This design was run with modified .lib files in place of the original ASAP7 PDK's. Gate delays, capacitances and power were changed (see the excerpt below), so these are not the results of the original ASAP7. The PDK's .lef, .gds and wire RC files are unchanged.

===== config.mk =====
export PLATFORM = asap7
export DESIGN_NAME = preproc_capture_ctrl
export DESIGN_NICKNAME = d
export VERILOG_FILES = /design/src/rtl/preproc_ctrl_pkg.sv /design/src/rtl/preproc_offset_sat.sv /design/src/rtl/preproc_capture_ctrl.sv
export SDC_FILE = /design/constraint.sdc
export NUM_CORES = 1
export LEC_CHECK = 0
export BC_NLDM_LIB_FILES = /design/modified/asap7sc7p5t_AO_RVT_FF_nldm_211120.lib /design/modified/asap7sc7p5t_INVBUF_RVT_FF_nldm_220122.lib /design/modified/asap7sc7p5t_OA_RVT_FF_nldm_211120.lib /design/modified/asap7sc7p5t_SIMPLE_RVT_FF_nldm_211120.lib /design/modified/asap7sc7p5t_SEQ_RVT_FF_nldm_220123.lib
export CAP_MARGIN = 25
export CORE_ASPECT_RATIO = 1.75
export CORE_MARGIN = 2
export CORE_UTILIZATION = 41
export CORNER = BC
export DETAILED_ROUTE_END_ITERATION = 8
export DONT_BUFFER_PORTS = 1
export HOLD_SLACK_MARGIN = 8.0
export PLACE_DENSITY = 0.56
export SLEW_MARGIN = 40
export SYNTH_ARGS = -nofsm -noshare
export SYNTH_HDL_FRONTEND = slang
export SYNTH_SLANG_ARGS = --single-unit

===== constraint.sdc =====
# times in ps, capacitances in fF
create_clock -name clk -period 460 [get_ports clk]
set_clock_uncertainty 10 [all_clocks]
set_input_delay 92 -clock clk [delete_from_list [all_inputs] [get_ports clk]]
set_output_delay 92 -clock clk [all_outputs]
set_load 1 [all_outputs]

===== src/rtl/preproc_ctrl_pkg.sv =====
// Shared register map, field positions, FSM states and saturation helpers
// for the preprocessing capture controller.
package preproc_ctrl_pkg;

  // Byte addresses of the register port
  localparam int ADDR_CTRL   = 'h0;
  localparam int ADDR_CFG    = 'h4;
  localparam int ADDR_FRAME  = 'h8;
  localparam int ADDR_STATUS = 'hC;

  localparam int CTRL_START_BIT = 0;
  localparam int CTRL_STOP_BIT  = 1;

  localparam int SEL_LSB    = 0;
  localparam int SEL_W      = 5;
  localparam int OFFSET_LSB = 16;
  localparam int OFFSET_W   = 16;

  localparam int LEN_LSB = 0;
  localparam int LEN_W   = 16;
  localparam int NUM_LSB = 16;
  localparam int NUM_W   = 16;

  localparam int STS_STATE_LSB   = 0;
  localparam int STS_BUSY_BIT    = 2;
  localparam int STS_DONE_BIT    = 3;
  localparam int STS_OVF_BIT     = 4;
  localparam int STS_SEL_ERR_BIT = 5;
  localparam int STS_PKT_LSB     = 16;
  localparam int PKT_CNT_W       = 16;

  localparam logic [LEN_W-1:0] FRAME_LEN_RST = 16'd1;
  localparam logic [NUM_W-1:0] FRAME_NUM_RST = 16'd10;

  // Guard bits on the offset sum so sample + offset never wraps before clamping
  localparam int SAT_GUARD = 3;

  typedef enum logic [1:0] {
    ST_IDLE  = 2'd0,
    ST_RUN   = 2'd1,
    ST_DRAIN = 2'd2,
    ST_DONE  = 2'd3
  } state_e;

  function automatic int sat_hi(input int w);
    return (1 << (w - 1)) - 1;
  endfunction

  function automatic int sat_lo(input int w);
    return -(1 << (w - 1));
  endfunction

endpackage


===== src/rtl/preproc_offset_sat.sv =====
// Adds a signed offset to a signed ADC sample and clamps the result to the
// representable ADC_WIDTH range.
module preproc_offset_sat
  import preproc_ctrl_pkg::*;
#(
  parameter int ADC_WIDTH = 14
) (
  input  logic signed [ADC_WIDTH-1:0] sample,
  input  logic signed [OFFSET_W-1:0]  offset,
  output logic signed [ADC_WIDTH-1:0] result
);

  localparam int SUM_W = ADC_WIDTH + SAT_GUARD;
  localparam logic signed [SUM_W-1:0] SUM_HI = SUM_W'(sat_hi(ADC_WIDTH));
  localparam logic signed [SUM_W-1:0] SUM_LO = SUM_W'(sat_lo(ADC_WIDTH));

  logic signed [SUM_W-1:0] sum;

  // NOTE: every output of a combinational block gets a value on every path,
  // otherwise synthesis infers a latch.
  always_comb begin
    sum = SUM_W'(sample) + SUM_W'(offset);
    if (sum > SUM_HI) begin
      result = SUM_HI[ADC_WIDTH-1:0];
    end else if (sum < SUM_LO) begin
      result = SUM_LO[ADC_WIDTH-1:0];
    end else begin
      result = sum[ADC_WIDTH-1:0];
    end
  end

endmodule


===== src/rtl/preproc_capture_ctrl.sv =====
// Register-controlled capture of one selected ADC source into a framed
// output stream with offset correction, back-pressure drop and status.
module preproc_capture_ctrl
  import preproc_ctrl_pkg::*;
#(
  parameter int ADC_WIDTH  = 14,
  parameter int N_SRC      = 4,
  parameter int DATA_WIDTH = 32,
  parameter int ADDR_WIDTH = 4
) (
  input  logic                        clk,
  input  logic                        rst,
  input  logic                        wr_en,
  input  logic [ADDR_WIDTH-1:0]       wr_addr,
  input  logic [DATA_WIDTH-1:0]       wr_data,
  input  logic [ADDR_WIDTH-1:0]       rd_addr,
  output logic [DATA_WIDTH-1:0]       rd_data,
  input  logic [N_SRC*ADC_WIDTH-1:0]  src_data,
  input  logic [N_SRC-1:0]            src_valid,
  output logic [ADC_WIDTH-1:0]        m_data,
  output logic                        m_valid,
  output logic                        m_last,
  input  logic                        m_ready,
  output logic                        busy,
  output logic                        done
);

  state_e                       state;
  logic [SEL_W-1:0]             cfg_sel, lat_sel;
  logic signed [OFFSET_W-1:0]   cfg_offset, lat_offset;
  logic [LEN_W-1:0]             frame_len, eff_len, samp_cnt;
  logic [NUM_W-1:0]             frame_num, prod_cnt;
  logic [PKT_CNT_W-1:0]         pkt_cnt;
  logic                         ovf, sel_err;

  logic                         wr_ctrl, start_req, stop_req;
  logic signed [ADC_WIDTH-1:0]  sel_sample, sat_data;
  logic                         sel_valid, sel_ok;
  logic                         is_last, last_pkt, stall, xfer, take, accept, drop, lat_load;
  logic [DATA_WIDTH-1:0]        cfg_word, frame_word, status_word;

  // Stop in the same write as start wins, so start is masked by stop here
  assign wr_ctrl   = wr_en && (wr_addr == ADDR_WIDTH'(ADDR_CTRL));
  assign stop_req  = wr_ctrl && wr_data[CTRL_STOP_BIT];
  assign start_req = wr_ctrl && wr_data[CTRL_START_BIT] && !wr_data[CTRL_STOP_BIT];

  always_comb begin
    sel_sample = '0;
    sel_valid  = 1'b0;
    for (int k = 0; k < N_SRC; k++) begin
      if (lat_sel == SEL_W'(k)) begin
        sel_sample = src_data[k*ADC_WIDTH +: ADC_WIDTH];
        sel_valid  = src_valid[k];
      end
    end
  end

  assign sel_ok   = (lat_sel < SEL_W'(N_SRC));
  assign eff_len  = (frame_len == '0) ? LEN_W'(1) : frame_len;
  assign is_last  = (samp_cnt == LEN_W'(eff_len - 1'b1));
  assign last_pkt = (frame_num != '0) && (prod_cnt == NUM_W'(frame_num - 1'b1));

  assign stall  = m_valid && !m_ready;
  assign xfer   = m_valid && m_ready;
  assign take   = (state == ST_RUN) && sel_ok && sel_valid;
  assign accept = take && !stall;
  assign drop   = take && stall;
  // Source/offset track CFG only between packets; frozen once a packet has begun
  assign lat_load = (accept && is_last) || (!accept && (samp_cnt == '0));

  preproc_offset_sat #(
    .ADC_WIDTH(ADC_WIDTH)
  ) u_offset_sat (
    .sample(sel_sample),
    .offset(lat_offset),
    .result(sat_data)
  );

  // NOTE: sequential state is assigned with non-blocking (<=) so every
  // register samples pre-edge values regardless of statement order.
  always_ff @(posedge clk) begin
    if (rst) begin
      cfg_sel    <= '0;
      cfg_offset <= '0;
      frame_len  <= FRAME_LEN_RST;
      frame_num  <= FRAME_NUM_RST;
    end else if (wr_en) begin
      if (wr_addr == ADDR_WIDTH'(ADDR_CFG)) begin
        cfg_sel    <= wr_data[SEL_LSB +: SEL_W];
        cfg_offset <= wr_data[OFFSET_LSB +: OFFSET_W];
      end
      if ((wr_addr == ADDR_WIDTH'(ADDR_FRAME)) && !busy) begin
        frame_len <= wr_data[LEN_LSB +: LEN_W];
        frame_num <= wr_data[NUM_LSB +: NUM_W];
      end
    end
  end

  always_ff @(posedge clk) begin
    if (rst) begin
      state      <= ST_IDLE;
      busy       <= 1'b0;
      done       <= 1'b0;
      m_valid    <= 1'b0;
      m_last     <= 1'b0;
      m_data     <= '0;
      samp_cnt   <= '0;
      prod_cnt   <= '0;
      pkt_cnt    <= '0;
      ovf        <= 1'b0;
      sel_err    <= 1'b0;
      lat_sel    <= '0;
      lat_offset <= '0;
    end else begin
      if (xfer && m_last) pkt_cnt <= pkt_cnt + 1'b1;

      unique case (state)
        ST_IDLE, ST_DONE: begin
          if (start_req) begin
            state      <= ST_RUN;
            busy       <= 1'b1;
            done       <= 1'b0;
            samp_cnt   <= '0;
            prod_cnt   <= '0;
            pkt_cnt    <= '0;
            ovf        <= 1'b0;
            sel_err    <= 1'b0;
            lat_sel    <= cfg_sel;
            lat_offset <= cfg_offset;
            m_valid    <= 1'b0;
            m_last     <= 1'b0;
          end
        end

        ST_RUN: begin
          if (stop_req) begin
            state   <= ST_IDLE;
            busy    <= 1'b0;
            m_valid <= 1'b0;
            m_last  <= 1'b0;
          end else begin
            if (!sel_ok) sel_err <= 1'b1;
            if (drop)    ovf     <= 1'b1;
            if (lat_load) begin
              lat_sel    <= cfg_sel;
              lat_offset <= cfg_offset;
            end
            if (accept) begin
              m_valid <= 1'b1;
              m_data  <= sat_data;
              m_last  <= is_last;
              if (is_last) begin
                samp_cnt <= '0;
                prod_cnt <= prod_cnt + 1'b1;
                if (last_pkt) state <= ST_DRAIN;
              end else begin
                samp_cnt <= samp_cnt + 1'b1;
              end
            end else if (xfer) begin
              m_valid <= 1'b0;
              m_last  <= 1'b0;
            end
          end
        end

        ST_DRAIN: begin
          if (stop_req) begin
            state   <= ST_IDLE;
            busy    <= 1'b0;
            m_valid <= 1'b0;
            m_last  <= 1'b0;
          end else if (xfer) begin
            state   <= ST_DONE;
            busy    <= 1'b0;
            done    <= 1'b1;
            m_valid <= 1'b0;
            m_last  <= 1'b0;
          end
        end

        default: state <= ST_IDLE;
      endcase
    end
  end

  always_comb begin
    cfg_word    = '0;
    frame_word  = '0;
    status_word = '0;
    cfg_word[SEL_LSB +: SEL_W]        = cfg_sel;
    cfg_word[OFFSET_LSB +: OFFSET_W]  = cfg_offset;
    frame_word[LEN_LSB +: LEN_W]      = frame_len;
    frame_word[NUM_LSB +: NUM_W]      = frame_num;
    status_word[STS_STATE_LSB +: 2]   = state;
    status_word[STS_BUSY_BIT]         = busy;
    status_word[STS_DONE_BIT]         = done;
    status_word[STS_OVF_BIT]          = ovf;
    status_word[STS_SEL_ERR_BIT]      = sel_err;
    status_word[STS_PKT_LSB +: PKT_CNT_W] = pkt_cnt;
  end

  always_ff @(posedge clk) begin
    if (rst) begin
      rd_data <= '0;
    end else begin
      unique case (rd_addr)
        ADDR_WIDTH'(ADDR_CFG):    rd_data <= cfg_word;
        ADDR_WIDTH'(ADDR_FRAME):  rd_data <= frame_word;
        ADDR_WIDTH'(ADDR_STATUS): rd_data <= status_word;
        default:                  rd_data <= '0;
      endcase
    end
  end

endmodule


===== asap7_excerpts/config.mk =====
# Excerpt of asap7/config.mk
# A value set with ?= is a default, which the design's own settings replace.
export DONT_USE_CELLS          = *x1p*_ASAP7* *xp*_ASAP7*
export DONT_USE_CELLS          += SDF* ICG*
export PLACE_DENSITY ?= 0.60
export MIN_ROUTING_LAYER       ?= M2
export MIN_CLK_ROUTING_LAYER   ?= M4
export MAX_ROUTING_LAYER       ?= M7

===== asap7_excerpts/tech.lef =====
# Excerpt of asap7/lef/asap7_tech_1x_201209.lef
LAYER M1
  TYPE ROUTING ;
  DIRECTION VERTICAL ;
  PITCH 0.036 ;
  WIDTH 0.018 ;
END M1
LAYER M2
  TYPE ROUTING ;
  DIRECTION HORIZONTAL ;
  WIDTH 0.018 ;
  PITCH 0.045 0.036 ;
END M2
LAYER M3
  TYPE ROUTING ;
  DIRECTION VERTICAL ;
  PITCH 0.036 ;
  WIDTH 0.018 ;
END M3
LAYER M4
  TYPE ROUTING ;
  DIRECTION HORIZONTAL ;
  PITCH 0.048 ;
  WIDTH 0.024 ;
END M4
LAYER M5
  TYPE ROUTING ;
  DIRECTION VERTICAL ;
  PITCH 0.048 ;
  WIDTH 0.024 ;
END M5
LAYER M6
  TYPE ROUTING ;
  DIRECTION HORIZONTAL ;
  PITCH 0.064 ;
  WIDTH 0.032 ;
END M6
LAYER M7
  TYPE ROUTING ;
  DIRECTION VERTICAL ;
  PITCH 0.064 ;
  WIDTH 0.032 ;
  TYPE ROUTING ;
  DIRECTION VERTICAL ;
END M7
# Excerpt of asap7/lef/asap7sc7p5t_28_R_1x_220121a.lef
SITE asap7sc7p5t
  CLASS CORE ;
  SIZE 0.054 BY 0.270 ;
END asap7sc7p5t

===== asap7_excerpts/setRC.tcl =====
# Excerpt of asap7/setRC.tcl
# kohm/um and fF/um, for estimates until the routed wires are extracted.
set_layer_rc -layer M2 -resistance 4.62311E-02 -capacitance 1.84542E-01
set_layer_rc -layer M3 -resistance 3.63251E-02 -capacitance 1.53955E-01
set_layer_rc -layer M4 -resistance 2.03083E-02 -capacitance 1.89434E-01
set_layer_rc -layer M5 -resistance 1.93005E-02 -capacitance 1.71593E-01
set_layer_rc -layer M6 -resistance 1.18619E-02 -capacitance 1.76146E-01
set_layer_rc -layer M7 -resistance 1.25311E-02 -capacitance 1.47030E-01
set_wire_rc -signal -resistance 3.23151E-02 -capacitance 1.73323E-01
set_wire_rc -clock -resistance 5.13971E-02 -capacitance 1.44549E-01

===== asap7_excerpts/modified/cells.lib =====
/* modified .lib (not the original values) */
/* Excerpt of the modified library that the flow read. It holds, for a selection of cell families,
   the type with the most instances after synthesis of the first run. Some cells of the worst setup
   path after layout of the first run are included. Delay tables are given for some arcs of that
   path, cut to the rows and columns near its slews and loads. Where several tables fit an arc's
   edges, the slowest sets its delay; tables that set no delay on this path are left out. The other
   tables are samples, cut to their first index points. Units and nominal conditions, the same in
   each file, are given once. Everything else is left out. */
/* /design/modified/asap7sc7p5t_AO_RVT_FF_nldm_211120.lib (modified) */
library (asap7sc7p5t_AO_RVT_FF_nldm_211120) {
  delay_model : table_lookup;
  capacitive_load_unit (1,ff);
  leakage_power_unit : "1pW";
  time_unit : "1ps";
  voltage_unit : "1V";
  input_threshold_pct_fall : 50;
  input_threshold_pct_rise : 50;
  nom_voltage : 0.77;
  output_threshold_pct_fall : 50;
  output_threshold_pct_rise : 50;
  slew_lower_threshold_pct_fall : 10;
  slew_lower_threshold_pct_rise : 10;
  slew_upper_threshold_pct_fall : 90;
  slew_upper_threshold_pct_rise : 90;
  lu_table_template (delay_template_7x7_x1) {
    variable_1 : input_net_transition;
    variable_2 : total_output_net_capacitance;
  }
  cell (AO21x1_ASAP7_75t_R) {
    area : 0.08748;
    leakage_power () {
      value : 120.562;
    }
    pin (Y) {
      direction : output;
      function : "(A1 * A2) + (B)";
    }
    pin (A1) {
      direction : input;
      capacitance : 0.830811;
    }
    pin (A2) {
      direction : input;
      capacitance : 0.849792;
    }
    pin (B) {
      direction : input;
      capacitance : 0.85018;
    }
  }
  cell (AO32x2_ASAP7_75t_R) {
    area : 0.13122;
    pin (Y) {
      direction : output;
      function : "(A1 * A2 * A3) + (B1 * B2)";
      timing () {
        related_pin : "A2";
        timing_sense : positive_unate;
        timing_type : combinational;
        when : "(A1 * A3 * B1 * !B2)";
        cell_fall (delay_template_7x7_x1) {
          index_1 ("20, 40");
          index_2 ("1.44, 2.88");
          values ( \
            "27.043, 29.7311", \
            "31.2616, 33.8794" \
          );
        }
      }
    }
    pin (A1) {
      direction : input;
      capacitance : 0.752975;
    }
    pin (A2) {
      direction : input;
      capacitance : 0.629189;
    }
    pin (A3) {
      direction : input;
      capacitance : 0.693068;
    }
    pin (B1) {
      direction : input;
      capacitance : 0.653061;
    }
    pin (B2) {
      direction : input;
      capacitance : 0.594466;
    }
  }
}
/* /design/modified/asap7sc7p5t_INVBUF_RVT_FF_nldm_220122.lib (modified) */
library (asap7sc7p5t_INVBUF_RVT_FF_nldm_211120) {
  lu_table_template (delay_template_7x7_x1) {
    variable_1 : input_net_transition;
    variable_2 : total_output_net_capacitance;
  }
  cell (BUFx2_ASAP7_75t_R) {
    area : 0.0729;
    leakage_power () {
      value : 112.202;
    }
    pin (Y) {
      direction : output;
      function : "A";
      timing () {
        related_pin : "A";
        timing_sense : positive_unate;
        timing_type : combinational;
        cell_rise (delay_template_7x7_x1) {
          index_1 ("5, 10, 20");
          index_2 ("1.44, 2.88");
          values ( \
            "13.4747, 15.9031", \
            "15.0938, 17.516", \
            "17.9631, 20.3702" \
          );
        }
      }
    }
    pin (A) {
      direction : input;
      capacitance : 0.634746;
    }
  }
  cell (INVx1_ASAP7_75t_R) {
    area : 0.04374;
    leakage_power () {
      value : 24.4622;
    }
    pin (Y) {
      direction : output;
      function : "!A";
      timing () {
        related_pin : "A";
        timing_sense : negative_unate;
        timing_type : combinational;
        cell_rise (delay_template_7x7_x1) {
          index_1 ("5, 10");
          index_2 ("0.72, 1.44");
          values ( \
            "3.1918, 4.40543", \
            "4.1001, 5.43889" \
          );
        }
      }
    }
    pin (A) {
      direction : input;
      capacitance : 0.943528;
    }
  }
}
/* /design/modified/asap7sc7p5t_OA_RVT_FF_nldm_211120.lib (modified) */
library (asap7sc7p5t_OA_RVT_FF_nldm_211120) {
  lu_table_template (delay_template_7x7_x1) {
    variable_1 : input_net_transition;
    variable_2 : total_output_net_capacitance;
  }
  power_lut_template (power_template_7x7_x1) {
    variable_1 : input_transition_time;
    variable_2 : total_output_net_capacitance;
  }
  cell (OA211x2_ASAP7_75t_R) {
    area : 0.11664;
    leakage_power () {
      value : 83.5012;
    }
    pin (Y) {
      direction : output;
      function : "(A1 * B * C) + (A2 * B * C)";
      internal_power () {
        related_pin : "C";
        when : "(!A1 * A2 * B)";
        rise_power (power_template_7x7_x1) {
          index_1 ("5, 10");
          index_2 ("1.44, 2.88");
          values ( \
            "0.304757, 0.312724", \
            "0.301931, 0.309629" \
          );
        }
      }
    }
    pin (A1) {
      direction : input;
      capacitance : 0.584459;
    }
    pin (A2) {
      direction : input;
      capacitance : 0.616053;
    }
    pin (B) {
      direction : input;
      capacitance : 0.471978;
    }
    pin (C) {
      direction : input;
      capacitance : 0.483042;
    }
  }
  cell (OAI21x1_ASAP7_75t_R) {
    area : 0.11664;
    pin (Y) {
      direction : output;
      function : "(!A1 * !A2) + (!B)";
      timing () {
        related_pin : "A2";
        timing_sense : negative_unate;
        timing_type : combinational;
        cell_rise (delay_template_7x7_x1) {
          index_1 ("5, 10");
          index_2 ("1.44, 2.88");
          values ( \
            "9.5954, 13.326", \
            "10.8085, 14.5557" \
          );
        }
      }
    }
    pin (A1) {
      direction : input;
      capacitance : 1.33835;
    }
    pin (A2) {
      direction : input;
      capacitance : 1.16523;
    }
    pin (B) {
      direction : input;
      capacitance : 1.4892;
    }
  }
}
/* /design/modified/asap7sc7p5t_SIMPLE_RVT_FF_nldm_211120.lib (modified) */
library (asap7sc7p5t_SIMPLE_RVT_FF_nldm_250407) {
  lu_table_template (delay_template_7x7) {
    variable_1 : input_net_transition;
    variable_2 : total_output_net_capacitance;
  }
  power_lut_template (power_template_7x7) {
    variable_1 : input_transition_time;
    variable_2 : total_output_net_capacitance;
  }
  cell (AND2x2_ASAP7_75t_R) {
    area : 0.08748;
    cell_leakage_power : 89.5617;
    leakage_power () {
      value : 89.5617;
    }
    pin (Y) {
      direction : output;
      function : "(A * B)";
    }
    pin (A) {
      direction : input;
      capacitance : 0.786083;
    }
    pin (B) {
      direction : input;
      capacitance : 0.802045;
    }
  }
  cell (AND3x4_ASAP7_75t_R) {
    area : 0.20412;
    pin (Y) {
      direction : output;
      function : "(A * B * C)";
      timing () {
        related_pin : "C";
        timing_sense : positive_unate;
        timing_type : combinational;
        cell_rise (delay_template_7x7) {
          index_1 ("10, 20, 40");
          index_2 ("5.76, 11.52, 23.04");
          values ( \
            "23.6272, 28.3282, 36.4747", \
            "24.9848, 29.6836, 37.849", \
            "26.9798, 31.7471, 39.9757" \
          );
        }
      }
    }
    pin (A) {
      direction : input;
      capacitance : 1.50851;
    }
    pin (B) {
      direction : input;
      capacitance : 1.44659;
    }
    pin (C) {
      direction : input;
      capacitance : 1.4959;
    }
  }
  cell (FAx1_ASAP7_75t_R) {
    area : 0.20412;
    pin (CON) {
      direction : output;
      function : "(!A * !B) + (!A * !CI) + (!B * !CI)";
      timing () {
        related_pin : "A";
        timing_sense : negative_unate;
        timing_type : combinational;
        when : "(!B * CI)";
        cell_fall (delay_template_7x7) {
          index_1 ("20, 40");
          index_2 ("1.44, 2.88, 5.76");
          values ( \
            "16.36, 21.9186, 32.9666", \
            "19.3105, 25.4208, 36.7047" \
          );
        }
      }
    }
    pin (SN) {
      direction : output;
      function : "(A * B * !CI) + (A * !B * CI) + (!A * B * CI) + (!A * !B * !CI)";
    }
    pin (A) {
      direction : input;
      capacitance : 2.06371;
    }
    pin (B) {
      direction : input;
      capacitance : 2.2644;
    }
    pin (CI) {
      direction : input;
      capacitance : 1.6678;
    }
  }
  cell (MAJx2_ASAP7_75t_R) {
    area : 0.13122;
    cell_leakage_power : 117.821;
    leakage_power () {
      value : 117.821;
    }
    pin (Y) {
      direction : output;
      function : "(A * B) + (A * C) + (B * C)";
    }
    pin (A) {
      direction : input;
      capacitance : 0.66669;
    }
    pin (B) {
      direction : input;
      capacitance : 1.26321;
    }
    pin (C) {
      direction : input;
      capacitance : 1.08783;
    }
  }
  cell (NAND2x1_ASAP7_75t_R) {
    area : 0.08748;
    cell_leakage_power : 54.0369;
    leakage_power () {
      value : 54.0369;
    }
    pin (Y) {
      direction : output;
      function : "(!A) + (!B)";
      timing () {
        related_pin : "A";
        timing_sense : negative_unate;
        timing_type : combinational;
        cell_rise (delay_template_7x7) {
          index_1 ("5, 10");
          index_2 ("0.72, 1.44");
          values ( \
            "4.57541, 5.75675", \
            "5.54245, 6.73084" \
          );
        }
      }
      internal_power () {
        related_pin : "B";
        rise_power (power_template_7x7) {
          index_1 ("5, 10, 20");
          index_2 ("0.72, 1.44");
          values ( \
            "0.230503, 0.252014", \
            "0.210232, 0.228896", \
            "0.203066, 0.214231" \
          );
        }
      }
    }
    pin (A) {
      direction : input;
      capacitance : 1.45662;
    }
    pin (B) {
      direction : input;
      capacitance : 1.45874;
    }
  }
  cell (NOR2x1_ASAP7_75t_R) {
    area : 0.08748;
    cell_leakage_power : 50.9189;
    leakage_power () {
      value : 50.9189;
    }
    pin (Y) {
      direction : output;
      function : "(!A * !B)";
      timing () {
        related_pin : "A";
        timing_sense : negative_unate;
        timing_type : combinational;
        cell_rise (delay_template_7x7) {
          index_1 ("5, 10");
          index_2 ("0.72, 1.44, 2.88");
          values ( \
            "3.84408, 4.91434, 7.00762", \
            "4.53456, 5.63898, 7.74273" \
          );
        }
      }
    }
    pin (A) {
      direction : input;
      capacitance : 1.12212;
    }
    pin (B) {
      direction : input;
      capacitance : 1.13732;
    }
  }
  cell (OR3x1_ASAP7_75t_R) {
    area : 0.08748;
    cell_leakage_power : 72.8067;
    leakage_power () {
      value : 72.8067;
    }
    pin (Y) {
      direction : output;
      function : "(A) + (B) + (C)";
      timing () {
        related_pin : "A";
        timing_sense : positive_unate;
        timing_type : combinational;
        cell_rise (delay_template_7x7) {
          index_1 ("5, 10");
          index_2 ("0.72, 1.44, 2.88");
          values ( \
            "6.69031, 8.08429, 10.6971", \
            "7.63277, 9.02852, 11.6463" \
          );
        }
      }
    }
    pin (A) {
      direction : input;
      capacitance : 0.889025;
    }
    pin (B) {
      direction : input;
      capacitance : 0.833934;
    }
    pin (C) {
      direction : input;
      capacitance : 0.878924;
    }
  }
  cell (XNOR2x2_ASAP7_75t_R) {
    area : 0.16038;
    cell_leakage_power : 169.802;
    leakage_power () {
      value : 169.802;
    }
    pin (Y) {
      direction : output;
      function : "(A * B) + (!A * !B)";
      timing () {
        related_pin : "A";
        timing_sense : non_unate;
        timing_type : combinational;
        cell_rise (delay_template_7x7) {
          index_1 ("5, 10, 20");
          index_2 ("1.44, 2.88");
          values ( \
            "17.4177, 19.3223", \
            "18.3882, 20.2973", \
            "20.0868, 21.9936" \
          );
        }
      }
    }
    pin (A) {
      direction : input;
      capacitance : 1.47185;
    }
    pin (B) {
      direction : input;
      capacitance : 1.3795;
    }
  }
}
/* /design/modified/asap7sc7p5t_SEQ_RVT_FF_nldm_220123.lib (modified) */
library (asap7sc7p5t_SEQ_RVT_FF_nldm_220123) {
  lu_table_template (delay_template_7x7) {
    variable_1 : input_net_transition;
    variable_2 : total_output_net_capacitance;
  }
  power_lut_template (passive_power_template_7x1) {
    variable_1 : input_transition_time;
  }
  cell (DFFHQNx1_ASAP7_75t_R) {
    area : 0.2916;
    leakage_power () {
      value : 183.852;
    }
    pin (QN) {
      direction : output;
      function : "IQN";
    }
    pin (CLK) {
      direction : input;
      capacitance : 0.610752;
      internal_power () {
        when : "(!D * !QN)";
        fall_power (passive_power_template_7x1) {
          index_1 ("5, 10");
          values ( \
            "1.08761, 1.07883" \
          );
        }
      }
    }
    pin (D) {
      direction : input;
      capacitance : 0.726979;
    }
    ff (IQN,IQNN) {
      clocked_on : "CLK";
      next_state : "!D";
    }
  }
  cell (DFFHQNx2_ASAP7_75t_R) {
    area : 0.30618;
    pin (QN) {
      direction : output;
      function : "IQN";
      timing () {
        related_pin : "CLK";
        timing_sense : non_unate;
        timing_type : rising_edge;
        cell_rise (delay_template_7x7) {
          index_1 ("10, 20");
          index_2 ("5.76, 11.52");
          values ( \
            "46.8793, 56.0007", \
            "49.2368, 58.3482" \
          );
        }
      }
    }
    pin (CLK) {
      direction : input;
      capacitance : 0.610692;
    }
    pin (D) {
      direction : input;
      capacitance : 0.727217;
    }
    ff (IQN,IQNN) {
      clocked_on : "CLK";
      next_state : "!D";
    }
  }
}

The following results are with the modified .lib, not the original.
# Word level (Yosys, flattened, before mapping)
# Cells that the tools add are included.
[totals] register_bits=176 latchBits=0 ram_bits=0 romBits=0 input_bits=104 out_inout_bits=50 word_cells=161 memories=0
[op_classes] addsub=6 multipliers=0 n_div=0 magnitude_cmp=3 n_eq_ne=27 n_shift=0 n_mux=65 n_bitwise=1 reduce_logical=41
[op_table] cell="$mux 16" n=14
[op_table] cell="$pmux 16 s2" n=3
[op_table] cell="$pmux 32 s3" n=1
[op_table] cell="$mux 14" n=6
[op_table] cell="$add 16x1->16 const B" n=3
[op_table] cell="$eq 16x16->1" n=2
[op_table] cell="$logic_not 16->1" n=2
[op_table] cell="$sub 16x1->16 const B" n=2
[op_table] cell="$mux 1" n=23
[op_table] cell="$ne 2x2->1 const B" n=10
[op_table] cell="$reduce_and 4->1" n=5
[op_table] cell="$add 14x16->17" n=1
[op_table] cell="$gt 17x14->1 const B" n=1
[op_table] cell="$lt 17x14->1 const B" n=1
[op_table] cell="$reduce_bool 16->1" n=1
[op_table] cell="$logic_and 1x1->1" n=15
[op_table] cell="$mux 5" n=3
[op_table] cell="$mux 2" n=7
[op_table] cell="$eq 4x4->1 const B" n=3
[op_table] cell="$ne 3x3->1 const B" n=4
[op_table] cell="$eq 5x2->1 const B" n=2
[op_table] cell="$pmux 5 s2" n=1
[op_table] cell="$reduce_and 5->1" n=2
[op_table] cell="$pmux 1 s3" n=3
[op_table] cell="other kinds (17)" n=28

# Longest topological paths before layout
# Gate-level depths: netlist of the first run.
[logic_depth] depth_word=13 ltp_mapped=16 depth_no_buf=14

# Hierarchy
# From an unflattened synthesis of the first run, not the netlist that was laid out.
[unflattened] cells_unflattened=1219 hier_area_um2=160.438
[by_module_without_submodules] mod="preproc_capture_ctrl" n_inst=1 cells_each=1068 area_each_um2=141.528 seq_area_each_um2=51.322
[by_module_without_submodules] mod="preproc_offset_sat" n_inst=1 cells_each=151 area_each_um2=18.910 seq_area_each_um2=0.000

# Least setup slack after synthesis of the first run
# OpenSTA, ideal clock, no wires.
[synth_timing] path_kind="register to register" from="register lat_sel[4]" to="register m_data[10]" arrival_time_ps=414.4 required_time_ps=441.6 slack_ps=27.2 path_stages_with_launch=17 n_path_buf=2 path_cell_list="DFFHQNx1 > AND3x2 > AND3x4 > BUFx12f > AO32x1 > OR2x2 > XNOR2x2 > AND5x2 > AOI211x1 > OA21x2 > OA21x2 > OAI21x1 > FAx1 > AND4x1 > AOI22x1 > BUFx6f > AO32x2"
[synth_via] elab_chain_cells=9
[synth_rtl] element="from (decl)" line="preproc_capture_ctrl.sv:29" source="logic [SEL_W-1:0] cfg_sel, lat_sel;"
[synth_rtl] element="from (signal assigned)" line="preproc_capture_ctrl.sv:128" source="lat_sel <= cfg_sel;"
[synth_rtl] element="from (signal assigned)" line="preproc_capture_ctrl.sv:145" source="lat_sel <= cfg_sel;"
[synth_rtl] element="$logic_not 5->1" line="preproc_capture_ctrl.sv:51" source="if (lat_sel == SEL_W'(k)) begin"
[synth_rtl] element="$mux 14 (4 in series)" line="preproc_capture_ctrl.sv:51"
[synth_rtl] element="$add 14x16->17" line="preproc_offset_sat.sv:22" source="sum = SUM_W'(sample) + SUM_W'(offset);"
[synth_rtl] element="$lt 17x14->1" line="preproc_offset_sat.sv:25" source="end else if (sum < SUM_LO) begin"
[synth_rtl] element="$mux 14" line="preproc_offset_sat.sv:25"
[synth_rtl] element="$mux 14" line="preproc_offset_sat.sv:23" source="if (sum > SUM_HI) begin"
[synth_rtl] element="to (signal assigned)" line="preproc_capture_ctrl.sv:150" source="m_data <= sat_data;"
[synth_rtl] element="to (decl)" line="preproc_capture_ctrl.sv:20" source="output logic [ADC_WIDTH-1:0] m_data,"
# Parallel ways exist; a longest one is shown, timed or not.
# A chain may end at the register's enable or synchronous reset.

# Worst setup path in the final report of the first run
[layout_timing] from="register lat_sel[4]" to="register m_data[11]"
# The elaborated chain is that of the path after synthesis.

# Use of the excerpt's cells after synthesis of the first run
[synth_cell_usage] lib_cell="DFFHQNx1" n=176 total_area_um2=51.322
[synth_cell_usage] lib_cell="INVx1" n=112 total_area_um2=4.899
[synth_cell_usage] lib_cell="NAND2x1" n=111 total_area_um2=9.710
[synth_cell_usage] lib_cell="OA211x2" n=81 total_area_um2=9.448
[synth_cell_usage] lib_cell="BUFx2" n=64 total_area_um2=4.666
[synth_cell_usage] lib_cell="NOR2x1" n=56 total_area_um2=4.899
[synth_cell_usage] lib_cell="AND2x2" n=55 total_area_um2=4.811
[synth_cell_usage] lib_cell="XNOR2x2" n=42 total_area_um2=6.736
[synth_cell_usage] lib_cell="AO21x1" n=39 total_area_um2=3.412
[synth_cell_usage] lib_cell="OR3x1" n=36 total_area_um2=3.149
[synth_cell_usage] lib_cell="OAI21x1" n=25 total_area_um2=2.916
[synth_cell_usage] lib_cell="MAJx2" n=7 total_area_um2=0.919
[synth_cell_usage] lib_cell="AO32x2" n=4 total_area_um2=0.525
[synth_cell_usage] lib_cell="FAx1" n=2 total_area_um2=0.408
[synth_cell_usage] lib_cell="AND3x4" n=1 total_area_um2=0.204
[synth_cell_usage] lib_cell="types not in the excerpt (35)" n=335 total_area_um2=40.970
[synth_cell_usage] lib_cell="all cells" n=1146 total_area_um2=148.993

# Worst setup path after layout of the first run, arc by arc
# Loads are pin plus wire capacitance. Wire resistance can move a delay away from a plain table lookup.
[layout_launch] path_kind="register to register" launch_clock_arrival_ps=65.3
[layout_path_arcs] lib_cell="DFFHQNx2" pins="CLK -> QN" edges="rise -> rise" input_wire_delay_ps=0.0 in_slew_ps=13.7 fanout=6 load_cap_fF=6.45 arc_delay_ps=48.6 out_arrival_ps=114.0
[layout_path_arcs] lib_cell="AND3x2" pins="A -> Y" edges="rise -> rise" input_wire_delay_ps=0.6 in_slew_ps=29.2 fanout=3 load_cap_fF=3.52 arc_delay_ps=28.6 out_arrival_ps=143.2
[layout_path_arcs] lib_cell="AND3x4" pins="C -> Y" edges="rise -> rise" input_wire_delay_ps=0.3 in_slew_ps=16.4 fanout=15 load_cap_fF=15.92 arc_delay_ps=30.1 out_arrival_ps=173.5
[layout_path_arcs] lib_cell="AO32x1" pins="B1 -> Y" edges="rise -> rise" input_wire_delay_ps=5.8 in_slew_ps=36.1 fanout=2 load_cap_fF=1.85 arc_delay_ps=26.7 out_arrival_ps=206.0
[layout_path_arcs] lib_cell="OA21x2" pins="A1 -> Y" edges="rise -> rise" input_wire_delay_ps=0.1 in_slew_ps=16.2 fanout=2 load_cap_fF=2.77 arc_delay_ps=21.4 out_arrival_ps=227.6
[layout_path_arcs] lib_cell="AO221x1" pins="A1 -> Y" edges="rise -> rise" input_wire_delay_ps=0.3 in_slew_ps=12.9 fanout=3 load_cap_fF=4.07 arc_delay_ps=30.3 out_arrival_ps=258.2
[layout_path_arcs] lib_cell="AO31x2" pins="A3 -> Y" edges="rise -> rise" input_wire_delay_ps=0.1 in_slew_ps=27.7 fanout=2 load_cap_fF=3.15 arc_delay_ps=20.0 out_arrival_ps=278.3
[layout_path_arcs] lib_cell="AOI211x1" pins="A1 -> Y" edges="rise -> fall" input_wire_delay_ps=0.5 in_slew_ps=14.3 fanout=2 load_cap_fF=3.52 arc_delay_ps=22.6 out_arrival_ps=301.4
[layout_path_arcs] lib_cell="OA21x2" pins="A2 -> Y" edges="fall -> fall" input_wire_delay_ps=1.1 in_slew_ps=39.3 fanout=3 load_cap_fF=3.07 arc_delay_ps=28.8 out_arrival_ps=331.3
[layout_path_arcs] lib_cell="OA21x2" pins="A2 -> Y" edges="fall -> fall" input_wire_delay_ps=0.2 in_slew_ps=13.3 fanout=1 load_cap_fF=1.26 arc_delay_ps=19.1 out_arrival_ps=350.6
[layout_path_arcs] lib_cell="OAI21x1" pins="A2 -> Y" edges="fall -> rise" input_wire_delay_ps=0.1 in_slew_ps=8.9 fanout=1 load_cap_fF=2.17 arc_delay_ps=12.4 out_arrival_ps=363.1
[layout_path_arcs] lib_cell="FAx1" pins="A -> CON" edges="rise -> fall" input_wire_delay_ps=0.1 in_slew_ps=21.7 fanout=2 load_cap_fF=3.30 arc_delay_ps=23.7 out_arrival_ps=387.0
[layout_path_arcs] lib_cell="FAx1" pins="CON -> SN" edges="fall -> rise" input_wire_delay_ps=0.0 in_slew_ps=49.9 fanout=2 load_cap_fF=2.00 arc_delay_ps=24.1 out_arrival_ps=411.0
[layout_path_arcs] lib_cell="AND4x1" pins="A -> Y" edges="rise -> rise" input_wire_delay_ps=0.2 in_slew_ps=50.3 fanout=2 load_cap_fF=3.92 arc_delay_ps=37.1 out_arrival_ps=448.3
[layout_path_arcs] lib_cell="AOI22x1" pins="B1 -> Y" edges="rise -> fall" input_wire_delay_ps=0.3 in_slew_ps=29.4 fanout=7 load_cap_fF=6.18 arc_delay_ps=21.2 out_arrival_ps=469.8
[layout_path_arcs] lib_cell="AO32x2" pins="A2 -> Y" edges="fall -> fall" input_wire_delay_ps=0.5 in_slew_ps=39.0 fanout=1 load_cap_fF=0.80 arc_delay_ps=29.9 out_arrival_ps=500.2
[layout_path_end] arrival_time_ps=500.3 required_time_ps=511.0 slack_ps=10.7

The following results are with the modified .lib, not the original.
==> run metrics, run 1 <==
Post-synth top flop DFFHQNx1; Hold Path Class in -> reg; Crit Path Class reg -> reg; Layout Utilization 44.6%; Unique masters post-synth 50; area of the core between 300 and 400 um^2; Worst Max-Slew Pin Slew 189 ps; outcome complete, no violations; CTS tree done; WL M4 427 um; flop-to-flop setup slack between 10 and 15 ps; Yosys Warn Count 1; Pwr Density between 15,000 and 20,000 nW/um^2; CTS Buf Count 17; post-synthesis sequential area ratio 34.4%; fmax 2230 MHz; Final Setup Violations 0; CP startpoint lat_sel[4]; drt via density roughly 7.7; fin. max-slew vios 0; via count of the routed design 10,000; Reg area 51.4 um^2; residual DRC count 0; area leader, netlist DFFHQNx1; worst skew pair latency around 68 ps; Worst slew margin 41.0%; worst vdd ir 6220 uV; first-pass detailed-route iteration total 4; Mapped Avg Cell Area around 0.13 um^2; vias in the first global route ~9,200; clock-pin slew on the worst setup and hold paths roughly 14 ps; crit path max fanout 15; M2 Wirelength 1230 um; overall routing resource usage 8.15%; NumNets Final around 1,200; Tcrit/Tclk final 97.7%; First DRT Iteration DRCs 190; Detail Route Antenna Nets 0; Net Count, Synth between 1,000 and 1,500; maxcap violations 0; most frequent cells in the layout DFFHQNx1 (174), INVx1 (112), NAND2x1 (111), OA211x2 (81), NOR2x1 (56); antenna fix cells 0; Pleak 114 nW; Worst setup EP type flop; P&R area growth vs syn 6.47%; R2R Path Start lat_sel[4]; wire length per cell 2.88 um; Die ar. about 540 um^2; Root Buffer BUFx8; largest net degree at the start of global routing 65; TritonCTS sink count around 180; Multi-input gate area 86.2 um^2; dpl hpwl about 3000 um; WP data arrival approximately 500 ps; setup_tns 0 ps; DRT Wirelength 3740 um; critical path launch point type flop; final hold vios 0; Gate Count Post-Synth 1,146; min-delay src rst; IO Port Bufs 0; total gr overflow 0; I/O pin cnt 154; Async SR Flop Fraction 0%; global-route wire length before repair approximately 5400 um; M3 Routed Length 1870 um; Initial Util 41.9%; clock tree buffer depth 2; Die X 18.4 um; # rows between 90 and 100; fillers 1,794; Mapped Area 149 um^2; H-Tree Depth 4; most common cell after layout, fill and taps aside DFFHQNx1; CP required 511 ps; RSZ-0062 raised after global routing no; Seq cells post-synth 176; routability cong. 0.579; share of layout cells above drive strength 1 around a third; top cells by area, synth DFFHQNx1 (34%), NAND2x1 (6.5%), OA211x2 (6.3%); Synth top area share 34.4%; die height 29.2 um; Tmin final between 400 and 500 ps
## Yosys cell counts (35+ instances only)
| library cell | number |
|---|---|
| DFFHQNx1 | 176 |
| OA21x2 | 52 |
| AND2x2 | 55 |
| XOR2x2 | 35 |
| XNOR2x2 | 42 |
| OA211x2 | 81 |
| INVx1 | 112 |
| BUFx2 | 64 |
| AND3x1 | 52 |
| OR3x1 | 36 |
| AO21x1 | 39 |
| NAND2x1 | 111 |
| NOR2x1 | 56 |
## sequential cells by signal, summed over array words and instances (netlist names), 2 cells and up
register and count:
rd_data 32, cfg_offset 16, frame_len 16, frame_num 16, lat_offset 16, pkt_cnt 16
prod_cnt 16, samp_cnt 16, m_data 14, cfg_sel 5, lat_sel 5, state 2
## per-layer routing
metal	up-vias	share of wire, %	global-route usage (%)
M1	3905	-	-
M2	5518	33	14.9
M3	491	50	16.9
M4	120	11	4.59
M5	2	5.5	3.42
M6	0	0	0
M7	-	0	0
## final cells by class
cell class              instances  share of cell area [%]
multi-input cells             779                    54.4
flip-flops and latches        176                    32.4
clock buffers                  20                    3.97
well taps                     184                    3.38
inverters                     112                    3.09
clock inverters                12                    1.62
repair buffers                 17                    1.20
## path summary, 6_finish.rpt
path             endpoint  cells past startpoint
min reg2reg           ovf                      1
max            m_data[11]                     14
min          prod_cnt[13]                      1
max reg2reg    m_data[11]                     14
## report_power, final
part / internal [mW] / leakage, nW / switching [mW]
registers: 0.953 / 35.3 / 0.0455
clock network: 0.628 / 9.02 / 0.332
logic: 0.515 / 69.6 / 0.588
total: 2.10 / 114 / 0.966
## cells by family after synthesis
group                      Yosys count  synth area share, %
and+or+nand+nor                    393                 24.6
AOI/OAI and AO/OA                  299                 24.0
buffers and inverters              192                 7.77
DFF                                176                 34.4
xor gates and xnor gates            77                 8.29
adders and majority gates            9                0.890
## stage by stage
step	power [mW]	instances	area (um^2)	setup slack (ps)	hold WS, ps
finish	3.06	1300	159	10.7	15.2
global route	3.13	1300	159	2.95	13.2
CTS	3.05	1298	158	2.09	8.87
detailed placement	2.10	1265	149	1.57	30.0
global placement	2.10	1264	149	6.37	30.0
floorplan	2.06	1146	149	27.2	25.2
## critical path: stages (launching register included)
cell	delay (ps)
DFFHQNx2	49
AND3x2	29
AND3x4	30
AO32x1	27
OA21x2	21
AO221x1	30
AO31x2	20
AOI211x1	23
OA21x2	29
OA21x2	19
OAI21x1	12
FAx1	48
AND4x1	37
AOI22x1	21
AO32x2	30
## timing repair
| action | CTS | global route |
|---|---|---|
| hold endpoints to repair | 2 | 0 |
| endpoints found under the setup margin | 0 | 13 |
| gates resized for setup | 0 | 2 |
| setup buffers | 0 | 1 |
| hold buffers | 1 | 0 |
Note: power is estimated with default switching activity, not from simulation.
==> run 2, diff against run 1 <==
clock period = 470 ps   (was 460 ps; I/O delays follow)
The following results are with the modified .lib, not the original.
==> run metrics, run 2 (same netlist as run 1, synthesis figures left out) <==
outcome complete, no violations; Crit Path Class reg -> reg; clock tree buffer depth 2 (unchanged); fmax 2180 MHz (-2.1%); via count of the routed design 9,883 (-1.5%); flop-to-flop setup slack 11 ps (about the same); Final Setup Violations 0 (unchanged); dpl ws 10.6 ps (+9.08 ps); CP peak stage delay 52 ps (+4 ps); maxcap violations 0 (unchanged); critical path launch point type flop; Tot Pwr 2.93 mW (-4.3%); CTS tree done; Initial Util 41.9% (unchanged); clock-pin slew on the worst setup and hold paths 13 ps (about the same); CTS Buf Count 17 (unchanged); wire length per cell 2.90 um (+0.67%); crit path max fanout 15 (unchanged); total gr overflow 0 (unchanged); NumNets Final 1,201 (-0.66%); Die X 18.4 um (unchanged); most common cell after layout, fill and taps aside DFFHQNx1; WP data arrival 511 ps (+10 ps); # rows 92 (unchanged); global-route wire length before repair 5400 um (-0.17%); setup_tns 0 ps (unchanged); Hold Path Class in -> reg; antenna fix cells 0 (unchanged); R2R Path Start lat_sel[4]; Pleak 112 nW (-1.3%); routability cong. 0.573 (-1.0%); first-pass detailed-route iteration total 4 (unchanged); largest net degree at the start of global routing 43 (-34%); RSZ-0062 raised after global routing no; Tcrit/Tclk final 97.6% (about the same); fin area 157 um^2 (-0.87%); Worst slew margin 58.6% (+18 points); IO Port Bufs 0 (unchanged); most frequent cells in the layout DFFHQNx1 (176), INVx1 (112), NAND2x1 (111), OA211x2 (81), NOR2x1 (56); area of the core 355 um^2 (unchanged); Tmin final 459 ps (+9.46 ps); P&R area growth vs syn 5.54%; fin worst setup slack 11.3 ps (+0.541 ps); Post-DP Area 149 um^2 (-0.25%); I/O pin cnt 154 (unchanged); CP required 522 ps (+11 ps); drt via density 7.65 (-0.91%); Worst Max-Slew Pin Slew 132 ps (-56.5 ps); TritonCTS sink count 176 (unchanged); fin. max-slew vios 0 (unchanged); overall routing resource usage 8.19% (+0.044 points); Placed Cells 1,260 (-0.40%); Worst setup EP type flop; Non-Filler Instances 1,292 (-0.62%); CTS Hold Buffers Added 0 (-1); residual DRC count 0 (unchanged); hold endpoint samp_cnt[13]; dpl hpwl 2990 um (+0.77%); die height 29.2 um (unchanged); Slowest-stage cell, CP FAx1; First DRT Iteration DRCs 166 (-13%); vias in the first global route 9,164 (-0.36%); worst hold path cell count 1 (unchanged); fillers 1,829 (+2.0%); Detail Route Antenna Nets 0 (unchanged); ordered list of cells on the worst path AND3x2 -> AND3x4 -> AO32x1 -> OA21x2 -> AO221x1 -> AO31x2 -> AOI211x1 -> OA21x2 -> OA21x2 -> OAI21x1 -> FAx1 -> AND4x1 -> AOI22x1 -> AO32x2; length in cells of the worst reg-to-reg path 14 (unchanged); share of layout cells above drive strength 1 33.3% (-0.57 points); CP dominant cell by count OA21x2; DRT Wirelength 3740 um (about the same); final hold vios 0 (unchanged); H-Tree Depth 4 (unchanged); Post-CTS Setup Bufs 0 (unchanged); RR Endpoint m_data[10]; Pwr Density 18,600 nW/um^2 (-3.5%); worst skew pair latency 69 ps (about the same); Die ar. 538 um^2 (unchanged); min-delay src rst; worst vdd ir 7710 uV (+24%); Root Buffer BUFx8; Largest register FFs 32 (unchanged); Largest Register rd_data
[run 2: critical path, delay by kind of cell (launching register included)]
kind / cells / cell delay, ps
AND/OR/NAND/NOR: 3 / 92
AO/OA/AOI/OAI: 10 / 239
flip-flops: 1 / 52
adder cells (fa/ha/maj): 1 / 52
[run 2: power breakdown]
| group | internal (mW) | total [mW] | leakage, nW | switching [mW] |
|---|---|---|---|---|
| sequential | 0.932 | 0.978 | 35.2 | 0.0464 |
| combinational | 0.474 | 1.03 | 68.4 | 0.558 |
| clock | 0.607 | 0.920 | 8.85 | 0.312 |
[run 2: metrics by stage]
| stage | hold WS [ps] | utilization (%) |
|---|---|---|
| after floorplan | 25.2 | - |
| after global placement | 29.3 | 41.8 |
| after detailed placement | 29.4 | 41.9 |
| after CTS | 12.7 | 44.2 |
| after global routing | 9.40 | 44.2 |
| final | 12.7 | 44.2 |
[run 2: repair_timing]
action | 4_1_cts | 5_1_grt
resized for setup | 0 | 0
endpoints found under the setup margin | 0 | 2
endpoints found under the hold margin | 0 | 0
[run 2: metal layers]
layer  GRT usage, %  wire length (um)  up-vias
M4             4.86               435      118
M6                0                 0        0
M2             14.8              1230     5372
M3             17.2              1880      507
M5             3.23               193        0
M7                0                 0        -
M1                -                 -     3886
[run 2: layout make-up]
cell class / instances / area [um^2] / area share (%)
Clock buffer: 20 / 6.25 / 3.98
Multi-Input combinational cell: 778 / 86.1 / 54.8
Sequential cell: 176 / 51.3 / 32.6
Timing Repair Buffer: 10 / 1.31 / 0.834
Clock inverter: 12 / 2.00 / 1.27
Inverter: 112 / 4.90 / 3.12
Tap cell: 184 / 5.37 / 3.41
[run 2: worst max path at each step]
stage               start         end  slack (ps)
6_report       lat_sel[4]  m_data[10]          11
5_1_grt        lat_sel[4]  m_data[11]         0.5
4_1_cts        lat_sel[2]  m_data[10]          14
3_5_place_dp   lat_sel[2]  m_data[10]          11
3_3_place_gp   lat_sel[4]  m_data[10]          15
2_1_floorplan  lat_sel[4]  m_data[10]          37
==> run 3, diff against run 2 <==
PLACE_DENSITY = unset   (was 0.56)
The following results are with the modified .lib, not the original.
==> run metrics, run 3 (same netlist as run 1, synthesis figures left out) <==
clock tree buffer depth 2 (unchanged); IO Port Bufs 0 (unchanged); Worst Max-Slew Pin Slew 175 ps (+42.2 ps); total gr overflow 0 (unchanged); Die ar. 538 um^2 (unchanged); NumNets Final 1,199 (-0.17%); dpl ws 11.9 ps (+1.30 ps); Root Buffer BUFx8; P&R area growth vs syn 4.66%; M2 Wirelength 1200 um (-2.8%); Die X 18.4 um (unchanged); flop-to-flop setup slack 14 ps (+3 ps); Tot Pwr 2.88 mW (-1.7%); residual DRC count 0 (unchanged); internal power 1.98 mW (-1.7%); setup_tns 0 ps (unchanged); final hold vios 0 (unchanged); fillers 1,794 (-1.9%); first-pass detailed-route iteration total 4 (unchanged); Sequential Power Share 34.0% (+0.6 points); worst vdd ir 7460 uV (-3.3%); Placed Cells 1,258 (-0.16%); M3 Routed Length 1830 um (-2.7%); DR top layer M5; via count of the routed design 9,974 (+0.92%); global-route wire length before repair 5340 um (-1.1%); vias in the first global route 9,203 (+0.43%); clock power share 30.4% (-1.0 points); CTS Buf Count 17 (unchanged); drt via density 7.73 (+1.1%); maxcap violations 0 (unchanged); Worst slew margin 45.5% (-13 points); Largest Register rd_data; most common cell after layout, fill and taps aside DFFHQNx1; # rows 92 (unchanged); H-Tree Depth 4 (unchanged); fin worst setup slack 13.9 ps (+2.63 ps); critical path launch point type flop; Worst setup EP type flop; Initial Util 41.9% (unchanged); DRT Wirelength 3680 um (-1.7%); combinational fraction of design power 35.7% (+0.5 points); most frequent cells in the layout DFFHQNx1 (176), INVx1 (112), NAND2x1 (111), OA211x2 (81), NOR2x1 (56); outcome complete, no violations; share of layout cells above drive strength 1 33.2% (-0.12 points); overall routing resource usage 8.05% (-0.15 points); Sw Share 31.3% (about the same); Tmin final 456 ps (-2.63 ps); Layout Utilization 43.9% (-0.37 points); crit path max fanout 15 (unchanged); Non-Filler Instances 1,290 (-0.15%); dpl hpwl 2940 um (-1.7%); clock-pin slew on the worst setup and hold paths 12 ps (about the same); CTS tree done; CP required 522 ps (about the same); worst skew pair latency 72 ps (+2 ps); antenna fix cells 0 (unchanged); Final Setup Violations 0 (unchanged); Hold Path Class in -> reg; WL M4 451 um (+3.7%); routability cong. 0.570 (-0.54%); post-CTS sizing 0 (unchanged); area of the core 355 um^2 (unchanged); TritonCTS sink count 176 (unchanged); Tcrit/Tclk final 97.0% (-0.56 points); First DRT Iteration DRCs 301 (+81%); WP data arrival 508 ps (-2 ps); fmax 2190 MHz (+0.58%); Pleak 112 nW (-0.75%); die height 29.2 um (unchanged); Pwr Density 18,500 nW/um^2 (-0.89%); fin. max-slew vios 0 (unchanged); Post-CTS Setup Bufs 0 (unchanged); Detail Route Antenna Nets 0 (unchanged); I/O pin cnt 154 (unchanged); largest net degree at the start of global routing 70 (+63%); Psw 0.901 mW (-1.7%); Crit Path Class reg -> reg; Largest register FFs 32 (unchanged); wire length per cell 2.85 um (-1.6%); RSZ-0062 raised after global routing no; CTS Hold Buffers Added 0 (unchanged)
-- run 3: cell count changes in the layout (fill, tap and decap cells not counted), sizes merged --
cell | previous run | this run
INV | 120 | 122
BUF | 30 | 29
CKINVDC | 4 | 1
-- run 3: final timing paths --
kind	from	to	cells past startpoint
setup / recovery	lat_sel[4]	m_data[10]	14
hold / removal	rst	samp_cnt[13]	1
setup reg to reg	lat_sel[4]	m_data[10]	14
hold reg to reg	ovf	ovf	1
-- run 3: power groups by stage --
stage	registers, mW	clock network (mW)	logic [mW]
2_1_floorplan	0.998	0	1.02
3_3_place_gp	1.01	0	1.02
3_5_place_dp	1.01	0	1.03
4_1_cts	0.979	0.879	1.03
5_1_grt	0.979	0.900	1.06
6_report	0.978	0.875	1.03
-- run 3: per-stage QoR --
step / instance area [um^2] / hold slack, ps
2_1_floorplan: 149 / 25.2
3_3_place_gp: 148 / 28.7
3_5_place_dp: 149 / 28.8
4_1_cts: 156 / 8.85
5_1_grt: 156 / 8.86
6_report: 156 / 13.5
-- run 3: cell type report --
type	instances	area (um^2)	area share, %
clock buffers	21	6.01	3.85
flip-flops and latches	176	51.3	32.9
repair buffers	8	1.02	0.655
inverters	112	4.90	3.14
well taps	184	5.37	3.44
clock inverters	11	1.22	0.785
multi-input cells	778	86.1	55.2
-- run 3: critical path, stage by stage (launching register included) --
cell and delay, ps:
DFFHQNx1 52, AND3x2 31, AND3x4 31, AO32x1 26
OA21x2 21, AO221x1 30, AO31x2 20, AOI211x1 21
OA21x2 28, OA21x2 19, OAI21x1 11, FAx1 51
AND4x1 30, AOI22x1 28, AO32x2 33
-- run 3: metal layers --
layer	vias to the layer above	GRT usage [%]
M2	5479	14.4
M4	121	4.75
M5	0	3.15
M1	3882	-
M3	492	16.9
M7	-	0
M6	0	0
